Note: the PDK is modified. The flow below ran on ASAP7 with modified .lib files, in which the cells' delays, pin capacitances and power were randomly rescaled. The results are therefore not those of the original ASAP7. The other PDK files (.lef, .gds, wire RC) are unchanged.

[config.mk]
export PLATFORM = asap7
export DESIGN_NAME = axil_snn_slave
export DESIGN_NICKNAME = d
export VERILOG_FILES = /design/src/rtl/axil_snn_slave.sv
export SDC_FILE = /design/constraint.sdc
export NUM_CORES = 1
export LEC_CHECK = 0
export ABC_AREA = 1
export BC_NLDM_LIB_FILES = /design/modified/asap7sc7p5t_AO_RVT_FF_nldm_211120.lib /design/modified/asap7sc7p5t_INVBUF_RVT_FF_nldm_220122.lib /design/modified/asap7sc7p5t_OA_RVT_FF_nldm_211120.lib /design/modified/asap7sc7p5t_SIMPLE_RVT_FF_nldm_211120.lib /design/modified/asap7sc7p5t_SEQ_RVT_FF_nldm_220123.lib
export BUFFER_PORTS_ARGS = -buffer_cell BUFx2_ASAP7_75t_R
export CORE_MARGIN = 3
export CORE_UTILIZATION = 49
export CORNER = BC
export CTS_CLUSTER_SIZE = 14
export DETAILED_ROUTE_END_ITERATION = 10
export GPL_TIMING_DRIVEN = 0
export PLACE_DENSITY = 0.84
export SYNTH_ARGS = -nofsm -noshare
export SYNTH_HDL_FRONTEND = slang
export SYNTH_SLANG_ARGS = --single-unit
[constraint.sdc]
# times in ps, capacitances in fF
create_clock -name ACLK -period 130 [get_ports ACLK]
set_input_delay 6.5 -clock ACLK [delete_from_list [all_inputs] [get_ports ACLK]]
set_output_delay 6.5 -clock ACLK [all_outputs]
set_load 2 [all_outputs]
[src/rtl/axil_snn_slave.sv]
// AXI4-Lite slave for the SNN coprocessor: image-buffer write path, control/status
// registers, start pulse and completion interrupt.
module axil_snn_slave #(
    parameter int                        AXI_DATA_WIDTH = 32,
    parameter int                        AXI_ADDR_WIDTH = 12,
    parameter int                        IMG_WORDS      = 256,
    parameter logic [AXI_ADDR_WIDTH-1:0] IMG_BASE       = 12'h400,
    parameter int                        RESULT_WIDTH   = 8,
    localparam int                       IMG_AW         = $clog2(IMG_WORDS)
) (
    input  logic                      ACLK,
    input  logic                      ARESETN,
    input  logic [AXI_ADDR_WIDTH-1:0] AWADDR,
    input  logic                      AWVALID,
    output logic                      AWREADY,
    input  logic [AXI_DATA_WIDTH-1:0] WDATA,
    input  logic [3:0]                WSTRB,
    input  logic                      WVALID,
    output logic                      WREADY,
    output logic [1:0]                BRESP,
    output logic                      BVALID,
    input  logic                      BREADY,
    input  logic [AXI_ADDR_WIDTH-1:0] ARADDR,
    input  logic                      ARVALID,
    output logic                      ARREADY,
    output logic [AXI_DATA_WIDTH-1:0] RDATA,
    output logic [1:0]                RRESP,
    output logic                      RVALID,
    input  logic                      RREADY,
    input  logic                      COPROCESSOR_RDY,
    input  logic [RESULT_WIDTH-1:0]   INFERED_DIGIT,
    output logic                      IMG_WE,
    output logic [IMG_AW-1:0]         IMG_ADDR,
    output logic [AXI_DATA_WIDTH-1:0] IMG_WDATA,
    output logic [3:0]                IMG_WSTRB,
    output logic                      START,
    output logic                      IRQ
);
    localparam logic [1:0] RESP_OKAY   = 2'b00;
    localparam logic [1:0] RESP_SLVERR = 2'b10;
    localparam logic [AXI_ADDR_WIDTH-1:0] IMG_MASK = AXI_ADDR_WIDTH'(IMG_WORDS * 4 - 1);

    logic                      aw_held_q, w_held_q;
    logic [AXI_ADDR_WIDTH-1:0] awaddr_q;
    logic [AXI_DATA_WIDTH-1:0] wdata_q;
    logic [3:0]                wstrb_q;
    logic                      bvalid_q;
    logic [1:0]                bresp_q, bresp_d;
    logic                      img_we_q, img_we_d;
    logic [IMG_AW-1:0]         img_addr_q;
    logic [AXI_DATA_WIDTH-1:0] img_wdata_q;
    logic [3:0]                img_wstrb_q;
    logic                      start_q, start_d;
    logic                      irq_en_q, irq_en_d;
    logic                      busy_q, busy_d;
    logic                      done_q, done_d, done_clr;
    logic                      irq_q, rdy_q, complete;
    logic [RESULT_WIDTH-1:0]   result_q;
    logic                      rvalid_q;
    logic [AXI_DATA_WIDTH-1:0] rdata_q, rdata_d;
    logic [1:0]                rresp_q, rresp_d;
    logic                      wr_commit, wr_is_reg, wr_is_img, rd_is_reg, ar_hs;
    logic                      unused_addr_bits;

    // Both channels are closed while a response is pending, so commit never overlaps BVALID.
    assign AWREADY   = ~aw_held_q & ~bvalid_q;
    assign WREADY    = ~w_held_q & ~bvalid_q;
    assign ARREADY   = ~rvalid_q;
    assign BVALID    = bvalid_q;
    assign BRESP     = bresp_q;
    assign RVALID    = rvalid_q;
    assign RDATA     = rdata_q;
    assign RRESP     = rresp_q;
    assign IMG_WE    = img_we_q;
    assign IMG_ADDR  = img_addr_q;
    assign IMG_WDATA = img_wdata_q;
    assign IMG_WSTRB = img_wstrb_q;
    assign START     = start_q;
    assign IRQ       = irq_q;

    assign wr_commit = aw_held_q & w_held_q;
    assign wr_is_reg = (awaddr_q[AXI_ADDR_WIDTH-1:4] == '0);
    assign wr_is_img = ((awaddr_q & ~IMG_MASK) == IMG_BASE);
    assign rd_is_reg = (ARADDR[AXI_ADDR_WIDTH-1:4] == '0);
    assign ar_hs     = ARVALID & ~rvalid_q;
    assign complete  = COPROCESSOR_RDY & ~rdy_q & busy_q;
    assign unused_addr_bits = ^{awaddr_q[1:0], ARADDR[1:0]};

    always_comb begin
        bresp_d  = RESP_OKAY;
        img_we_d = 1'b0;
        start_d  = 1'b0;
        done_clr = 1'b0;
        irq_en_d = irq_en_q;
        if (wr_commit) begin
            if (wr_is_reg) begin
                if (wstrb_q[0]) begin
                    case (awaddr_q[3:2])
                        2'd0: begin
                            // A refused START discards the whole CTRL write, IRQ_EN included.
                            if (wdata_q[0] && busy_q) begin
                                bresp_d = RESP_SLVERR;
                            end else begin
                                irq_en_d = wdata_q[1];
                                start_d  = wdata_q[0];
                            end
                        end
                        2'd1:    done_clr = wdata_q[1];
                        default: ;
                    endcase
                end
            end else if (wr_is_img) begin
                if (busy_q) bresp_d = RESP_SLVERR;
                else        img_we_d = 1'b1;
            end else begin
                bresp_d = RESP_SLVERR;
            end
        end
    end

    always_comb begin
        busy_d = busy_q;
        if (start_d)       busy_d = 1'b1;
        else if (complete) busy_d = 1'b0;
        done_d = done_q;
        if (complete)                  done_d = 1'b1;
        else if (start_d || done_clr)  done_d = 1'b0;
    end

    always_comb begin
        rdata_d = '0;
        rresp_d = RESP_OKAY;
        if (rd_is_reg) begin
            case (ARADDR[3:2])
                2'd0:    rdata_d[1]   = irq_en_q;
                2'd1:    rdata_d[1:0] = {done_q, busy_q};
                2'd2:    rdata_d      = AXI_DATA_WIDTH'(result_q);
                default: rdata_d      = AXI_DATA_WIDTH'(IMG_WORDS);
            endcase
        end else begin
            rresp_d = RESP_SLVERR;
        end
    end

    always_ff @(posedge ACLK or negedge ARESETN) begin
        if (!ARESETN) begin
            aw_held_q   <= 1'b0;
            w_held_q    <= 1'b0;
            awaddr_q    <= '0;
            wdata_q     <= '0;
            wstrb_q     <= '0;
            bvalid_q    <= 1'b0;
            bresp_q     <= RESP_OKAY;
            img_we_q    <= 1'b0;
            img_addr_q  <= '0;
            img_wdata_q <= '0;
            img_wstrb_q <= '0;
            start_q     <= 1'b0;
            irq_en_q    <= 1'b0;
            busy_q      <= 1'b0;
            done_q      <= 1'b0;
            irq_q       <= 1'b0;
            rdy_q       <= 1'b0;
            result_q    <= '0;
            rvalid_q    <= 1'b0;
            rdata_q     <= '0;
            rresp_q     <= RESP_OKAY;
        end else begin
            if (AWVALID && AWREADY) begin
                aw_held_q <= 1'b1;
                awaddr_q  <= AWADDR;
            end
            if (WVALID && WREADY) begin
                w_held_q <= 1'b1;
                wdata_q  <= WDATA;
                wstrb_q  <= WSTRB;
            end
            if (wr_commit) begin
                aw_held_q <= 1'b0;
                w_held_q  <= 1'b0;
                bvalid_q  <= 1'b1;
                bresp_q   <= bresp_d;
            end else if (bvalid_q && BREADY) begin
                bvalid_q <= 1'b0;
            end
            img_we_q <= img_we_d;
            if (img_we_d) begin
                img_addr_q  <= awaddr_q[IMG_AW+1:2];
                img_wdata_q <= wdata_q;
                img_wstrb_q <= wstrb_q;
            end
            start_q  <= start_d;
            irq_en_q <= irq_en_d;
            busy_q   <= busy_d;
            done_q   <= done_d;
            irq_q    <= done_q & irq_en_q;
            rdy_q    <= COPROCESSOR_RDY;
            if (complete) result_q <= INFERED_DIGIT;
            if (ar_hs) begin
                rvalid_q <= 1'b1;
                rdata_q  <= rdata_d;
                rresp_q  <= rresp_d;
            end else if (rvalid_q && RREADY) begin
                rvalid_q <= 1'b0;
            end
        end
    end
endmodule

[asap7_excerpts/config.mk]
# Excerpt of asap7/config.mk
# A value set with ?= is a default, which the design's own settings replace.
export DONT_USE_CELLS          = *x1p*_ASAP7* *xp*_ASAP7*
export DONT_USE_CELLS          += SDF* ICG*
export PLACE_DENSITY ?= 0.60
export MIN_ROUTING_LAYER       ?= M2
export MIN_CLK_ROUTING_LAYER   ?= M4
export MAX_ROUTING_LAYER       ?= M7
[asap7_excerpts/tech.lef]
# Excerpt of asap7/lef/asap7_tech_1x_201209.lef
LAYER M1
  TYPE ROUTING ;
  DIRECTION VERTICAL ;
  PITCH 0.036 ;
  WIDTH 0.018 ;
END M1
LAYER M2
  TYPE ROUTING ;
  DIRECTION HORIZONTAL ;
  WIDTH 0.018 ;
  PITCH 0.045 0.036 ;
END M2
LAYER M3
  TYPE ROUTING ;
  DIRECTION VERTICAL ;
  PITCH 0.036 ;
  WIDTH 0.018 ;
END M3
LAYER M4
  TYPE ROUTING ;
  DIRECTION HORIZONTAL ;
  PITCH 0.048 ;
  WIDTH 0.024 ;
END M4
LAYER M5
  TYPE ROUTING ;
  DIRECTION VERTICAL ;
  PITCH 0.048 ;
  WIDTH 0.024 ;
END M5
LAYER M6
  TYPE ROUTING ;
  DIRECTION HORIZONTAL ;
  PITCH 0.064 ;
  WIDTH 0.032 ;
END M6
LAYER M7
  TYPE ROUTING ;
  DIRECTION VERTICAL ;
  PITCH 0.064 ;
  WIDTH 0.032 ;
  TYPE ROUTING ;
  DIRECTION VERTICAL ;
END M7
# Excerpt of asap7/lef/asap7sc7p5t_28_R_1x_220121a.lef
SITE asap7sc7p5t
  CLASS CORE ;
  SIZE 0.054 BY 0.270 ;
END asap7sc7p5t
[asap7_excerpts/setRC.tcl]
# Excerpt of asap7/setRC.tcl
# kohm/um and fF/um, for estimates until the routed wires are extracted.
set_layer_rc -layer M2 -resistance 4.62311E-02 -capacitance 1.84542E-01
set_layer_rc -layer M3 -resistance 3.63251E-02 -capacitance 1.53955E-01
set_layer_rc -layer M4 -resistance 2.03083E-02 -capacitance 1.89434E-01
set_layer_rc -layer M5 -resistance 1.93005E-02 -capacitance 1.71593E-01
set_layer_rc -layer M6 -resistance 1.18619E-02 -capacitance 1.76146E-01
set_layer_rc -layer M7 -resistance 1.25311E-02 -capacitance 1.47030E-01
set_wire_rc -signal -resistance 3.23151E-02 -capacitance 1.73323E-01
set_wire_rc -clock -resistance 5.13971E-02 -capacitance 1.44549E-01
[asap7_excerpts/modified/cells.lib]
/* modified .lib (not the original values) */
/* Excerpt of the modified library that the flow read. It holds, for a selection of cell families,
   the type with the most instances after synthesis of run 1. Some cells of the worst setup path
   after layout of run 1 are included. Some of that path's arcs have their delay table, with only
   the index points near the path's slews and loads. Of an arc's conditions, only those that set its
   delay on the path are kept. Further tables are examples, with their first few index points only.
   All files have the units and conditions of the first. Other cells, attributes and tables are
   omitted. */
/* /design/modified/asap7sc7p5t_AO_RVT_FF_nldm_211120.lib (modified) */
library (asap7sc7p5t_AO_RVT_FF_nldm_211120) {
  delay_model : table_lookup;
  capacitive_load_unit (1,ff);
  leakage_power_unit : "1pW";
  time_unit : "1ps";
  voltage_unit : "1V";
  input_threshold_pct_fall : 50;
  input_threshold_pct_rise : 50;
  nom_voltage : 0.77;
  output_threshold_pct_fall : 50;
  output_threshold_pct_rise : 50;
  slew_lower_threshold_pct_fall : 10;
  slew_lower_threshold_pct_rise : 10;
  slew_upper_threshold_pct_fall : 90;
  slew_upper_threshold_pct_rise : 90;
  lu_table_template (delay_template_7x7_x1) {
    variable_1 : input_net_transition;
    variable_2 : total_output_net_capacitance;
  }
  power_lut_template (power_template_7x7_x1) {
    variable_1 : input_transition_time;
    variable_2 : total_output_net_capacitance;
  }
  cell (AO21x1_ASAP7_75t_R) {
    area : 0.08748;
    leakage_power () {
      value : 41.8277;
    }
    pin (Y) {
      direction : output;
      function : "(A1 * A2) + (B)";
      max_capacitance : 46.08;
      timing () {
        related_pin : "A1";
        timing_sense : positive_unate;
        timing_type : combinational;
        cell_rise (delay_template_7x7_x1) {
          index_1 ("5, 10");
          index_2 ("0.72, 1.44");
          values ( \
            "7.99858, 9.47414", \
            "8.5681, 10.0461" \
          );
        }
      }
      internal_power () {
        related_pin : "B";
        when : "(!A1 * !A2)";
        rise_power (power_template_7x7_x1) {
          index_1 ("5, 10, 20");
          index_2 ("0.72, 1.44, 2.88");
          values ( \
            "0.112107, 0.117381, 0.121954", \
            "0.106724, 0.111064, 0.115798", \
            "0.103572, 0.107506, 0.112505" \
          );
        }
      }
    }
    pin (A1) {
      direction : input;
      capacitance : 0.595208;
    }
    pin (A2) {
      direction : input;
      capacitance : 0.608806;
    }
    pin (B) {
      direction : input;
      capacitance : 0.609084;
    }
  }
}
/* /design/modified/asap7sc7p5t_INVBUF_RVT_FF_nldm_220122.lib (modified) */
library (asap7sc7p5t_INVBUF_RVT_FF_nldm_211120) {
  lu_table_template (delay_template_7x7_x1) {
    variable_1 : input_net_transition;
    variable_2 : total_output_net_capacitance;
  }
  cell (BUFx2_ASAP7_75t_R) {
    area : 0.0729;
    leakage_power () {
      value : 47.8382;
    }
    pin (Y) {
      direction : output;
      function : "A";
      max_capacitance : 92.16;
      timing () {
        related_pin : "A";
        timing_sense : positive_unate;
        timing_type : combinational;
        cell_fall (delay_template_7x7_x1) {
          index_1 ("5, 10, 20");
          index_2 ("1.44, 2.88");
          values ( \
            "12.7253, 14.8252", \
            "14.2813, 16.3828", \
            "17.2507, 19.3604" \
          );
        }
      }
    }
    pin (A) {
      direction : input;
      capacitance : 0.496256;
    }
  }
  cell (INVx1_ASAP7_75t_R) {
    area : 0.04374;
    leakage_power () {
      value : 15.3296;
    }
    pin (Y) {
      direction : output;
      function : "!A";
      max_capacitance : 46.08;
      timing () {
        related_pin : "A";
        timing_sense : negative_unate;
        timing_type : combinational;
        cell_rise (delay_template_7x7_x1) {
          index_1 ("5, 10");
          index_2 ("0.72, 1.44");
          values ( \
            "3.75808, 5.18704", \
            "4.82754, 6.40386" \
          );
        }
      }
    }
    pin (A) {
      direction : input;
      capacitance : 0.512787;
    }
  }
}
/* /design/modified/asap7sc7p5t_OA_RVT_FF_nldm_211120.lib (modified) */
library (asap7sc7p5t_OA_RVT_FF_nldm_211120) {
  lu_table_template (delay_template_7x7_x1) {
    variable_1 : input_net_transition;
    variable_2 : total_output_net_capacitance;
  }
  cell (OA21x2_ASAP7_75t_R) {
    area : 0.10206;
    pin (Y) {
      direction : output;
      function : "(A1 * B) + (A2 * B)";
      max_capacitance : 92.16;
      timing () {
        related_pin : "B";
        timing_sense : positive_unate;
        timing_type : combinational;
        when : "(A1 * !A2)";
        cell_rise (delay_template_7x7_x1) {
          index_1 ("10, 20, 40");
          index_2 ("1.44, 2.88");
          values ( \
            "12.6826, 14.5691", \
            "14.0094, 15.8932", \
            "16.0676, 18.0006" \
          );
        }
      }
    }
    pin (A1) {
      direction : input;
      capacitance : 0.457584;
    }
    pin (A2) {
      direction : input;
      capacitance : 0.479883;
    }
    pin (B) {
      direction : input;
      capacitance : 0.470878;
    }
  }
  cell (OAI21x1_ASAP7_75t_R) {
    area : 0.11664;
    leakage_power () {
      value : 41.2086;
    }
    pin (Y) {
      direction : output;
      function : "(!A1 * !A2) + (!B)";
      max_capacitance : 46.08;
    }
    pin (A1) {
      direction : input;
      capacitance : 0.917015;
    }
    pin (A2) {
      direction : input;
      capacitance : 0.798401;
    }
    pin (B) {
      direction : input;
      capacitance : 1.02038;
    }
  }
}
/* /design/modified/asap7sc7p5t_SIMPLE_RVT_FF_nldm_211120.lib (modified) */
library (asap7sc7p5t_SIMPLE_RVT_FF_nldm_250407) {
  lu_table_template (delay_template_7x7) {
    variable_1 : input_net_transition;
    variable_2 : total_output_net_capacitance;
  }
  power_lut_template (power_template_7x7) {
    variable_1 : input_transition_time;
    variable_2 : total_output_net_capacitance;
  }
  cell (AND3x1_ASAP7_75t_R) {
    area : 0.08748;
    cell_leakage_power : 49.0065;
    leakage_power () {
      value : 49.0065;
    }
    pin (Y) {
      direction : output;
      function : "(A * B * C)";
      max_capacitance : 46.08;
      timing () {
        related_pin : "A";
        timing_sense : positive_unate;
        timing_type : combinational;
        cell_rise (delay_template_7x7) {
          index_1 ("5, 10, 20");
          index_2 ("0.72, 1.44, 2.88");
          values ( \
            "15.5534, 18.0812, 22.3976", \
            "16.7933, 19.3071, 23.6168", \
            "19.2512, 21.7781, 26.1014" \
          );
        }
      }
    }
    pin (A) {
      direction : input;
      capacitance : 0.450792;
    }
    pin (B) {
      direction : input;
      capacitance : 0.422588;
    }
    pin (C) {
      direction : input;
      capacitance : 0.445338;
    }
  }
  cell (NAND2x1_ASAP7_75t_R) {
    area : 0.08748;
    cell_leakage_power : 43.0835;
    leakage_power () {
      value : 43.0835;
    }
    pin (Y) {
      direction : output;
      function : "(!A) + (!B)";
      max_capacitance : 46.08;
      timing () {
        related_pin : "B";
        timing_sense : negative_unate;
        timing_type : combinational;
        cell_rise (delay_template_7x7) {
          index_1 ("5, 10");
          index_2 ("0.72, 1.44, 2.88");
          values ( \
            "6.72798, 8.97706, 13.2594", \
            "8.42818, 10.7097, 15.0014" \
          );
        }
      }
    }
    pin (A) {
      direction : input;
      capacitance : 0.830815;
    }
    pin (B) {
      direction : input;
      capacitance : 0.832023;
    }
  }
  cell (NOR2x1_ASAP7_75t_R) {
    area : 0.08748;
    cell_leakage_power : 24.3126;
    leakage_power () {
      value : 24.3126;
    }
    pin (Y) {
      direction : output;
      function : "(!A * !B)";
      max_capacitance : 46.08;
      timing () {
        related_pin : "A";
        timing_sense : negative_unate;
        timing_type : combinational;
        cell_fall (delay_template_7x7) {
          index_1 ("20, 40");
          index_2 ("0.72, 1.44");
          values ( \
            "7.2149, 8.74538", \
            "9.28727, 11.3014" \
          );
        }
      }
      internal_power () {
        related_pin : "B";
        rise_power (power_template_7x7) {
          index_1 ("5, 10, 20");
          index_2 ("0.72, 1.44, 2.88");
          values ( \
            "0.378805, 0.387559, 0.3946", \
            "0.369072, 0.376332, 0.385899", \
            "0.367352, 0.371036, 0.377137" \
          );
        }
      }
    }
    pin (A) {
      direction : input;
      capacitance : 0.784397;
    }
    pin (B) {
      direction : input;
      capacitance : 0.795017;
    }
  }
  cell (TIEHIx1_ASAP7_75t_R) {
    area : 0.04374;
    cell_leakage_power : 0.458368;
    leakage_power () {
      value : 0.458368;
    }
    pin (H) {
      direction : output;
      function : "1";
    }
  }
}
/* /design/modified/asap7sc7p5t_SEQ_RVT_FF_nldm_220123.lib (modified) */
library (asap7sc7p5t_SEQ_RVT_FF_nldm_220123) {
  lu_table_template (delay_template_7x7) {
    variable_1 : input_net_transition;
    variable_2 : total_output_net_capacitance;
  }
  power_lut_template (passive_power_template_7x1) {
    variable_1 : input_transition_time;
  }
  cell (DFFASRHQNx1_ASAP7_75t_R) {
    area : 0.37908;
    leakage_power () {
      value : 123.936;
    }
    pin (QN) {
      direction : output;
      function : "IQN";
      max_capacitance : 46.08;
      timing () {
        related_pin : "CLK";
        timing_sense : non_unate;
        timing_type : rising_edge;
        cell_fall (delay_template_7x7) {
          index_1 ("5, 10, 20");
          index_2 ("0.72, 1.44, 2.88");
          values ( \
            "23.3743, 25.882, 29.9242", \
            "24.3549, 26.8659, 30.9085", \
            "26.1484, 28.6553, 32.7034" \
          );
        }
      }
    }
    pin (CLK) {
      direction : input;
      capacitance : 0.352206;
      internal_power () {
        when : "(!D * !RESETN * !SETN * !QN)";
        rise_power (passive_power_template_7x1) {
          index_1 ("5, 10");
          values ( \
            "0.24753, 0.243948" \
          );
        }
      }
    }
    pin (D) {
      direction : input;
      capacitance : 0.4364;
    }
    pin (RESETN) {
      direction : input;
      capacitance : 0.562036;
    }
    pin (SETN) {
      direction : input;
      capacitance : 0.815122;
    }
    ff (IQN,IQNN) {
      clear : "!SETN";
      clocked_on : "CLK";
      next_state : "!D";
      preset : "!RESETN";
    }
  }
}
Results with the modified .lib:
==> Word-level counts from Yosys, hierarchy flattened <==
Index checks and enable logic that the tools add are counted.
Widths: inputs -> output; s select.
{ "classes": {"n_eq_ne": 4, "muxes": 36, "bitwise": 13, "reduce_logical": 18} }
{ "ops": {"columns": ["op", "count"], "rows": [
  ["$mux 1", 25],
  ["$logic_not 8->1", 2],
  ["$mux 2", 7],
  ["$pmux 7 s2", 1],
  ["$reduce_bool 2->1", 6],
  ["$mux 9", 1],
  ["$and 1x1->1", 7],
  ["$eq 2x1->1 const B", 3],
  ["$not 1->1", 6],
  ["$logic_and 1x1->1", 5],
  ["$reduce_and 5->1", 1],
  ["$logic_not 2->1", 2],
  ["$pmux 1 s3", 1],
  ["$eq 2x2->1 const B", 1],
  ["$pmux 1 s2", 1],
  ["$reduce_or 2->1", 1],
  ["$logic_or 1x1->1", 1]
]} }
{ "totals": {"regBits": 147, "input_bits": 76, "out_inout_bits": 88, "word_cells": 92} }

==> Longest topological paths before layout <==
Gate-level depths: netlist of run 1.
{ "depth": {"depth_word": 9, "depth_mapped": 8, "depth_no_buf": 8} }

==> Worst setup path after synthesis of run 1 <==
Ideal clock, no wire load.
{ "synth_path": {"kind": "register to register", "start": "register busy_q", "end": "register img_wdata_q[0] (netlist: IMG_WDATA[0])", "setup_ps": 9.5, "t_arrival_ps": 98.3, "required_ps": 120.5, "path_slack_ps": 22.2, "path_stages_with_launch": 8, "path_buffers": 2, "synth_period_minus_slack_ps": 107.8, "path_cell_list": "DFFASRHQNx1 -> AND3x1 -> BUFx6f -> INVx3 -> NOR2x2 -> INVx5 -> BUFx6f -> OAI21x1"} }
{ "synth_via": {"elab_chain_len": 4} }
{ "synth_rtl": {"columns": ["item", "line", "rtl"], "rows": [
  ["start: declaration", "55", "logic busy_q, busy_d;"],
  ["start signal: assignment", "194", "busy_q <= busy_d;"],
  ["$mux 1", "113", "if (busy_q) bresp_d = RESP_SLVERR;"],
  ["$mux 1", "112", "end else if (wr_is_img) begin"],
  ["$mux 1", "96", "if (wr_is_reg) begin"],
  ["$mux 1", "95", "if (wr_commit) begin"],
  ["net img_we_d", "49", "logic img_we_q, img_we_d;"],
  ["end signal: assignment", "189", "img_wdata_q <= wdata_q;"],
  ["end: declaration", "51", "logic [AXI_DATA_WIDTH-1:0] img_wdata_q;"]
]} }
The timed path passes the listed nets, and every way through them passes these cells.
A chain may end at the register's enable or synchronous reset.

==> Worst setup path in the final report of run 1 <==
{ "layout_path": {"start": "register rvalid_q (netlist: RVALID)", "end": "register rresp_q[1] (netlist: RRESP[1])"} }
{ "layout_via": {"elab_chain_len": 2} }
{ "layout_rtl": {"columns": ["item", "line", "rtl"], "rows": [
  ["start: declaration", "59", "logic rvalid_q;"],
  ["start signal: assignment", "165", "rvalid_q <= 1'b0;"],
  ["start signal: assignment", "200", "rvalid_q <= 1'b1;"],
  ["start signal: assignment", "204", "rvalid_q <= 1'b0;"],
  ["$not 1->1", "85", "assign ar_hs = ARVALID & ~rvalid_q;"],
  ["$and 1x1->1", "85", null],
  ["end signal: assignment", "202", "rresp_q <= rresp_d;"],
  ["end: declaration", "61", "logic [1:0] rresp_q, rresp_d;"]
]} }
Every way passes these cells.

==> Cells and area after synthesis of run 1, for the excerpt's cell types <==
{ "synth_cells_by_type": {"columns": ["lib_cell", "count", "total_area_um2"], "rows": [
  ["DFFASRHQNx1", 120, 45.490],
  ["AO21x1", 102, 8.923],
  ["INVx1", 96, 4.199],
  ["NOR2x1", 90, 7.873],
  ["OAI21x1", 48, 5.599],
  ["BUFx2", 40, 2.916],
  ["NAND2x1", 13, 1.137],
  ["AND3x1", 4, 0.350],
  ["OA21x2", 2, 0.204],
  ["TIEHIx1", 1, 0.044],
  ["other types (14)", 42, 5.293],
  ["total", 558, 82.027]
]} }

==> Slew, load and delay along the final worst setup path of run 1 <==
With extracted wires. A load is pins plus wire; the timer also models wire resistance, so a delay can differ from the table's value at that load.
{ "layout_path_start": {"kind": "register to register", "launch_clk_at_ps": 52.9} }
{ "layout_path_arcs": {"columns": ["lib_cell", "pins", "edges", "input_wire_delay_ps", "in_slew_ps", "fanout", "load_cap_fF", "cell_delay_ps"], "rows": [
  ["DFFASRHQNx1", "CLK to QN", "rise to fall", 0.0, 8.2, 4, 2.62, 29.8],
  ["NAND2x1", "A to Y", "fall to rise", 0.1, 16.5, 3, 2.74, 18.5],
  ["NOR2x1", "A to Y", "rise to fall", 0.2, 24.5, 1, 0.81, 7.9],
  ["BUFx2", "A to Y", "fall to fall", 0.1, 8.2, 1, 0.88, 12.9],
  ["NAND2x1", "B to Y", "fall to rise", 0.1, 5.3, 1, 0.80, 7.0],
  ["BUFx2", "A to Y", "rise to rise", 0.1, 10.5, 3, 2.93, 15.9],
  ["OA21x2", "B to Y", "rise to rise", 0.3, 11.6, 1, 0.73, 11.9],
  ["BUFx2", "A to Y", "rise to rise", 0.1, 5.0, 1, 0.49, 10.7]
]} }
{ "layout_path_end": {"t_arrival_ps": 168.5, "required_ps": 173.4, "path_slack_ps": 4.9} }

Results with the modified .lib:
==> out/results.ini, run 1 <==
[clock_network]
cts_max_path_buffers = 2
clock_sinks = 120
clock_latency_ps = 54
htreeDepth = 4
cts_root_buf = BUFx4
clk_pin_slew_worst_paths_ps = 9
cts_made_buffers = 17
cts_setup_buffers = 0
cts_tree = done

[worst_setup_path]
worstReg2RegStart = RVALID
path_class = reg2reg
arrival_ps = 169
critPathTopFamily = buffers and inverters
cpPeakStageDelay_ps = 30
cp_data_required_time_ps = 173
start_kind = flip-flop
r2r_end = RRESP[1]
crit_path_frequent_cell = BUFx2
worst-path-buf-inv = 3
crit_path_max_fanout = 4
critPathSlowestCell = DFFASRHQNx1
cp_cell_sequence = NAND2x1, NOR2x1, BUFx2, NAND2x1, BUFx2, OA21x2, BUFx2
reg2reg_slack_ps = 5
crit_path_start = RVALID
reg2reg_depth = 7
crit_path_end_kind = flip-flop

[detailed_routing]
post_drt_wl_per_cell_um = 1.97
routed_via_density = 5.77
route.vias.total = 7008
drt_iter0_drc = 141
wl_um = 2390
final_antenna_net_count = 0
drc_errors = 0
first_pass_iters = 4

[outcome]
status = complete, no violations

[global_routing]
grt_pass1_wl_um = 3410
grt_max_degree = 121
grt_pass1_vias = 6382
track_usage_pct = 7.46
gr-total-overflow = 0

[layout]
antenna_cells = 0
final_util_pct = 76.1
post-route-cell-area_um2 = 125
seq_area_um2 = 45.5
multi_input_area_um2 = 27.8
mostFrequentLayoutCell = BUFx2
most-common-layout-cells = BUFx2 (428), DFFASRHQNx1 (120), TIEHIx1 (120), AO21x1 (102), INVx1 (95)
instances_no_fill = 1215
area_growth_pct = 51.9
fillCellCount = 700
drive_above_1_share_pct = 42.9
final_nets = 1185

[pwr]
vdd_drop_max_mv = 17.3
powerDensity_mw_per_mm2 = 45800
p_leak_nw = 31.9

[place]
dpl_cell_area_um2 = 101
hpwl_um = 1480
gp_congestion = 0.557
dp_cells = 929
io_buffers = 134

[floorplan]
design.core.area_um2 = 164
ios = 164
fp.dieH_um = 18.9
row_count = 47
initial_utilization_pct = 50.1
die_w_um = 18.9
die-area_um2 = 359

[logic_synthesis]
ys_ff_latch = 120
avgSynthCellArea_um2 = 0.147
synth_xor_area_share_pct = 0
yosys.area_share.simple_pct = 13.3
synth_warnings = 1
synth_top_area_share_pct = 55.5
netlist_top_cells_area = DFFASRHQNx1 (55%), AO21x1 (11%), NOR2x1 (9.6%)
synth_fa_ha_area_share_pct = 0
yosysTopAreaCell = DFFASRHQNx1
synth_compound_area_share_pct = 20.6
netlist_instances = 558
synth_comb_area_leader = compound AO/OA/AOI/OAI gates
synth_area_um2 = 82.0
synth_cell_types = 24
ys_seq_area_share_pct = 55.5

[flow_run]
maxCapViolCount = 0

[sta]
hold_viol = 0
fin_worst_skew_ps = 3.13
relSlewSlack_pct = 80.1
finalWorstPathRequiredPeriod_ps = 125
max_freq_ghz = 7.99
fin_hold_ws_ps = 1.38
worst_slew_pin_slew_ps = 63.7
setup_violations = 0
post-route-period-util_pct = 96.3
slew_violations = 0

[worst_hold_path]
hp-start = ARADDR[9]
whs_path_depth = 6
holdPathEnd = RDATA[5]
hold_path.class = in2reg

## per-layer routing
| metal | vias to the layer above | global-route usage, % | routed length, um |
|---|---|---|---|
| M5 | 2 | 3.70 | 160 |
| M3 | 567 | 14.8 | 1170 |
| M2 | 3644 | 14.0 | 751 |
| M1 | 2674 | - | - |
| M4 | 121 | 4.10 | 311 |
| M6 | 0 | 0 | 0 |
| M7 | - | 0 | 0 |
## flip-flops by register name (all words and copies together), names as in the netlist, 4 cells and up
register	cells
wstrb_q	4
awaddr_q	10
IMG_WSTRB	4
IMG_ADDR	8
result_q	8
wdata_q	32
IMG_WDATA	32
RDATA	9
## area by class of cell
type                            count  area share (%)
Tap cell                           94            2.20
Clock inverter                      9           0.480
Sequential cell                   120            36.5
Tie cell                          145            5.09
Clock buffer                       22            3.24
Timing Repair Buffer              389            23.2
Inverter                           99            3.57
Multi-Input combinational cell    285            22.3
Buffer                             52            3.50
## power breakdown
group	switching (W)	internal [W]
registers	0.000419	0.00155
clock network	0.000459	0.000787
logic	0.00130	0.00119
total	0.00218	0.00353
## tightest hold or removal path: stages
cell and delay [ps]:
BUFx2 10, NOR2x1 5, NAND2x1 17, NOR3x1 9
AOI21x1 4, INVx1 3
## logic make-up after synthesis
logic type | Yosys count
other | 2
DFF | 120
and+or+nand+nor | 117
AOI/OAI and AO/OA | 168
buffers and inverters | 151
## worst max-delay path by stage
stage	endpoint	slack [ps]	cells past startpoint
global placement	IMG_WDATA[12]	10	1
CTS	wdata_q[14]	4	5
detailed placement	wdata_q[11]	8	1
floorplan	IMG_WDATA[0]	22	7
global route	wdata_q[19]	-0.4	5
finish	RRESP[1]	5	7
## stage by stage
| stage | setup slack (ps) | setup TNS [ps] | total power (W) |
|---|---|---|---|
| 2_1_floorplan | 22.2 | 0 | 0.00350 |
| 3_3_place_gp | 9.75 | 0 | 0.00409 |
| 3_5_place_dp | 8.49 | 0 | 0.00412 |
| 4_1_cts | 3.63 | 0 | 0.00560 |
| 5_1_grt | -0.365 | -0.582 | 0.00593 |
| 6_report | 4.86 | 0 | 0.00571 |
## synthesized netlist by cell type (all sizes together)
cell type and instances:
AND3 4, TIEHI 1, INV 99, TIELO 1
AOI211 1, NOR2 91, BUF 52, AOI22 2
AO31 1, DFFASRHQN 120, NAND2 13, OAI21 48
NOR3 8, AO21 102, AND2 1, AOI21 10
OA21 2, OAI22 2
## timing repair
item                                   CTS  global route
gates resized for setup                  0             5
setup endpoints to repair                0            12
hold buffers                           194            59
endpoints found under the hold margin   69           101
No activity file was read; power rests on OpenSTA's default activity.
==> run 2: changes to the inputs <==
--- a/config.mk
+++ b/config.mk
@@ -9,12 +9,12 @@
 export BC_NLDM_LIB_FILES = /design/modified/asap7sc7p5t_AO_RVT_FF_nldm_211120.lib /design/modified/asap7sc7p5t_INVBUF_RVT_FF_nldm_220122.lib /design/modified/asap7sc7p5t_OA_RVT_FF_nldm_211120.lib /design/modified/asap7sc7p5t_SIMPLE_RVT_FF_nldm_211120.lib /design/modified/asap7sc7p5t_SEQ_RVT_FF_nldm_220123.lib
 export BUFFER_PORTS_ARGS = -buffer_cell BUFx2_ASAP7_75t_R
 export CORE_MARGIN = 3
-export CORE_UTILIZATION = 49
+export CORE_UTILIZATION = 31
 export CORNER = BC
 export CTS_CLUSTER_SIZE = 14
 export DETAILED_ROUTE_END_ITERATION = 10
 export GPL_TIMING_DRIVEN = 0
-export PLACE_DENSITY = 0.84
+export PLACE_DENSITY = 0.62
 export SYNTH_ARGS = -nofsm -noshare
 export SYNTH_HDL_FRONTEND = slang
 export SYNTH_SLANG_ARGS = --single-unit
Results with the modified .lib:
==> out/results.ini, run 2 (synthesis results as in run 1) <==
[sta]
relSlewSlack_pct = 69.7  ; -10 points
fin_hold_ws_ps = 0.949  ; -0.431 ps
finalWorstPathRequiredPeriod_ps = 126  ; +0.398 ps
max_freq_ghz = 7.97  ; -0.32%
post-route-period-util_pct = 96.6  ; +0.31 points
slew_violations = 0  ; unchanged
worst_slew_pin_slew_ps = 97.1  ; +33.4 ps
setup_violations = 0  ; unchanged
fin_worst_skew_ps = 5.66  ; +2.54 ps
hold_viol = 0  ; unchanged

[worst_setup_path]
start_kind = flip-flop
crit_path_max_fanout = 10  ; +6
cp_data_required_time_ps = 174  ; about the same
path_class = reg2reg
arrival_ps = 169  ; about the same
crit_path_end_kind = flip-flop

[layout]
drive_above_1_share_pct = 43.7  ; +0.74 points
antenna_cells = 0  ; unchanged
most-common-layout-cells = BUFx2 (437), DFFASRHQNx1 (120), TIEHIx1 (120), AO21x1 (102), INVx1 (94)
final_nets = 1197  ; +1.0%
area_growth_pct = 54.6
mostFrequentLayoutCell = BUFx2
final_util_pct = 49.1  ; -27 points
instances_no_fill = 1252  ; +3.0%

[detailed_routing]
drt_iter0_drc = 95  ; -33%
wl_um = 2330  ; -2.3%
first_pass_iters = 4  ; unchanged
final_antenna_net_count = 0  ; unchanged
drc_errors = 0  ; unchanged
route.vias.total = 6767  ; -3.4%
routed_via_density = 5.40  ; -6.3%
post_drt_wl_per_cell_um = 1.86  ; -5.2%

[place]
io_buffers = 134  ; unchanged
gp_congestion = 0.506  ; -9.1%
hpwl_um = 1620  ; +9.2%
dp_cells = 953  ; +2.6%

[clock_network]
cts_max_path_buffers = 2  ; unchanged
clock_sinks = 120  ; unchanged
cts_made_buffers = 17  ; unchanged
clk_pin_slew_worst_paths_ps = 9  ; about the same
cts_root_buf = BUFx4
htreeDepth = 4  ; unchanged
cts_tree = done
clock_latency_ps = 58  ; +3 ps

[global_routing]
gr-total-overflow = 0  ; unchanged
grt_pass1_wl_um = 3440  ; +0.82%
grt_max_degree = 121  ; unchanged
track_usage_pct = 5.51  ; -2.0 points
grt_pass1_vias = 6269  ; -1.8%

[floorplan]
die-area_um2 = 496  ; +38%
ios = 164  ; unchanged
die_w_um = 22.3  ; +18%
fp.dieH_um = 22.3  ; +18%
design.core.area_um2 = 258  ; +58%
row_count = 59  ; +26%
initial_utilization_pct = 31.8  ; -18 points

[pwr]
switching_share_pct = 38.8  ; +0.54 points
vdd_drop_max_mv = 10.4  ; -40%
combPwrFrac_pct = 42.8  ; -0.8 points
clkPwrFrac_pct = 22.8  ; +1.0 points
intPower_w = 0.00346  ; -1.9%
p_seq_share_pct = 34.4  ; -0.2 points
p_leak_nw = 32.4  ; +1.3%
p_switching_w = 0.00219  ; +0.36%
powerDensity_mw_per_mm2 = 44600  ; -2.7%

[worst_hold_path]
hold_path.class = in2reg

[flow_run]
maxCapViolCount = 0  ; unchanged

[outcome]
status = complete, no violations

[run 2: cell types whose count changed in the layout (fill, tap and decap cells not counted), moves of 2 or more]
cell | before | now
BUFx8 | 3 | 1
INVx2 | 7 | 4
BUFx3 | 5 | 8
INVx5 | 1 | 6
CKINVDCx5p33 | 0 | 2
BUFx4f | 3 | 1
BUFx2 | 428 | 437
[run 2: metrics by stage]
step	setup TNS, ps	worst slack (ps)	instance area, um2	power (W)
after floorplan	0	22.2	88.3	0.00350
after global placement	0	0.629	101	0.00412
after detailed placement	-4.89	-0.530	101	0.00414
after CTS	0	2.49	121	0.00565
after global routing	-1.63	-1.02	127	0.00594
final	0	4.46	127	0.00565
[run 2: area by class of cell]
type | count | area [um2]
buffer | 52 | 4.30
timing repair buffer | 401 | 29.7
clock inverter | 14 | 1.72
tap | 118 | 3.44
tie | 145 | 6.34
multi-input combinational | 285 | 27.8
fill | 1309 | 131
sequential | 120 | 45.5
clock buffer | 18 | 3.54
inverter | 99 | 4.46
[run 2: power groups by stage]
stage,sequential [W],combinational (W),clock (W)
floorplan,0.00191,0.00159,0
global placement,0.00196,0.00216,0
detailed placement,0.00197,0.00217,0
CTS,0.00195,0.00239,0.00131
global route,0.00199,0.00259,0.00136
finish,0.00195,0.00242,0.00129
[run 2: worst max-delay path: stages (launching register included)]
cell and delay (ps):
DFFASRHQNx1 33, AND3x1 21, BUFx6f 15, INVx3 5, NOR2x2 6, INVx5 6, BUFx6f 15, OAI21x1 7
[run 2: path summary, 6_finish.rpt]
check / slack (ps) / end / start / cells after the start
worst max-delay path: 4 / IMG_WSTRB[1] / busy_q / 7
worst min-delay path: 0.9 / RDATA[4] / ARVALID / 8
worst max register to register: 4 / IMG_WSTRB[1] / busy_q / 7
worst min register to register: 17 / IRQ / irq_en_q / 1
max in group asynchronous: 45 / IMG_WDATA[11] / ARESETN / 7
min in group asynchronous: 2 / RVALID / ARESETN / 5
[run 2: routing by layer]
layer	vias up	global-route usage (%)	wire [um]	share of wire [%]
M1	2699	-	-	-
M2	3571	10.2	792	34
M3	396	10.3	1060	46
M4	101	4.32	329	14
M5	0	2.35	147	6.3
M6	0	0	0	0
M7	-	0	0	0
[run 2: what timing repair did]
item,CTS,global route
endpoints found under the hold margin,69,82
gates resized for setup,0,4
setup endpoints to repair,0,6
hold buffers,199,65
setup buffers,0,1
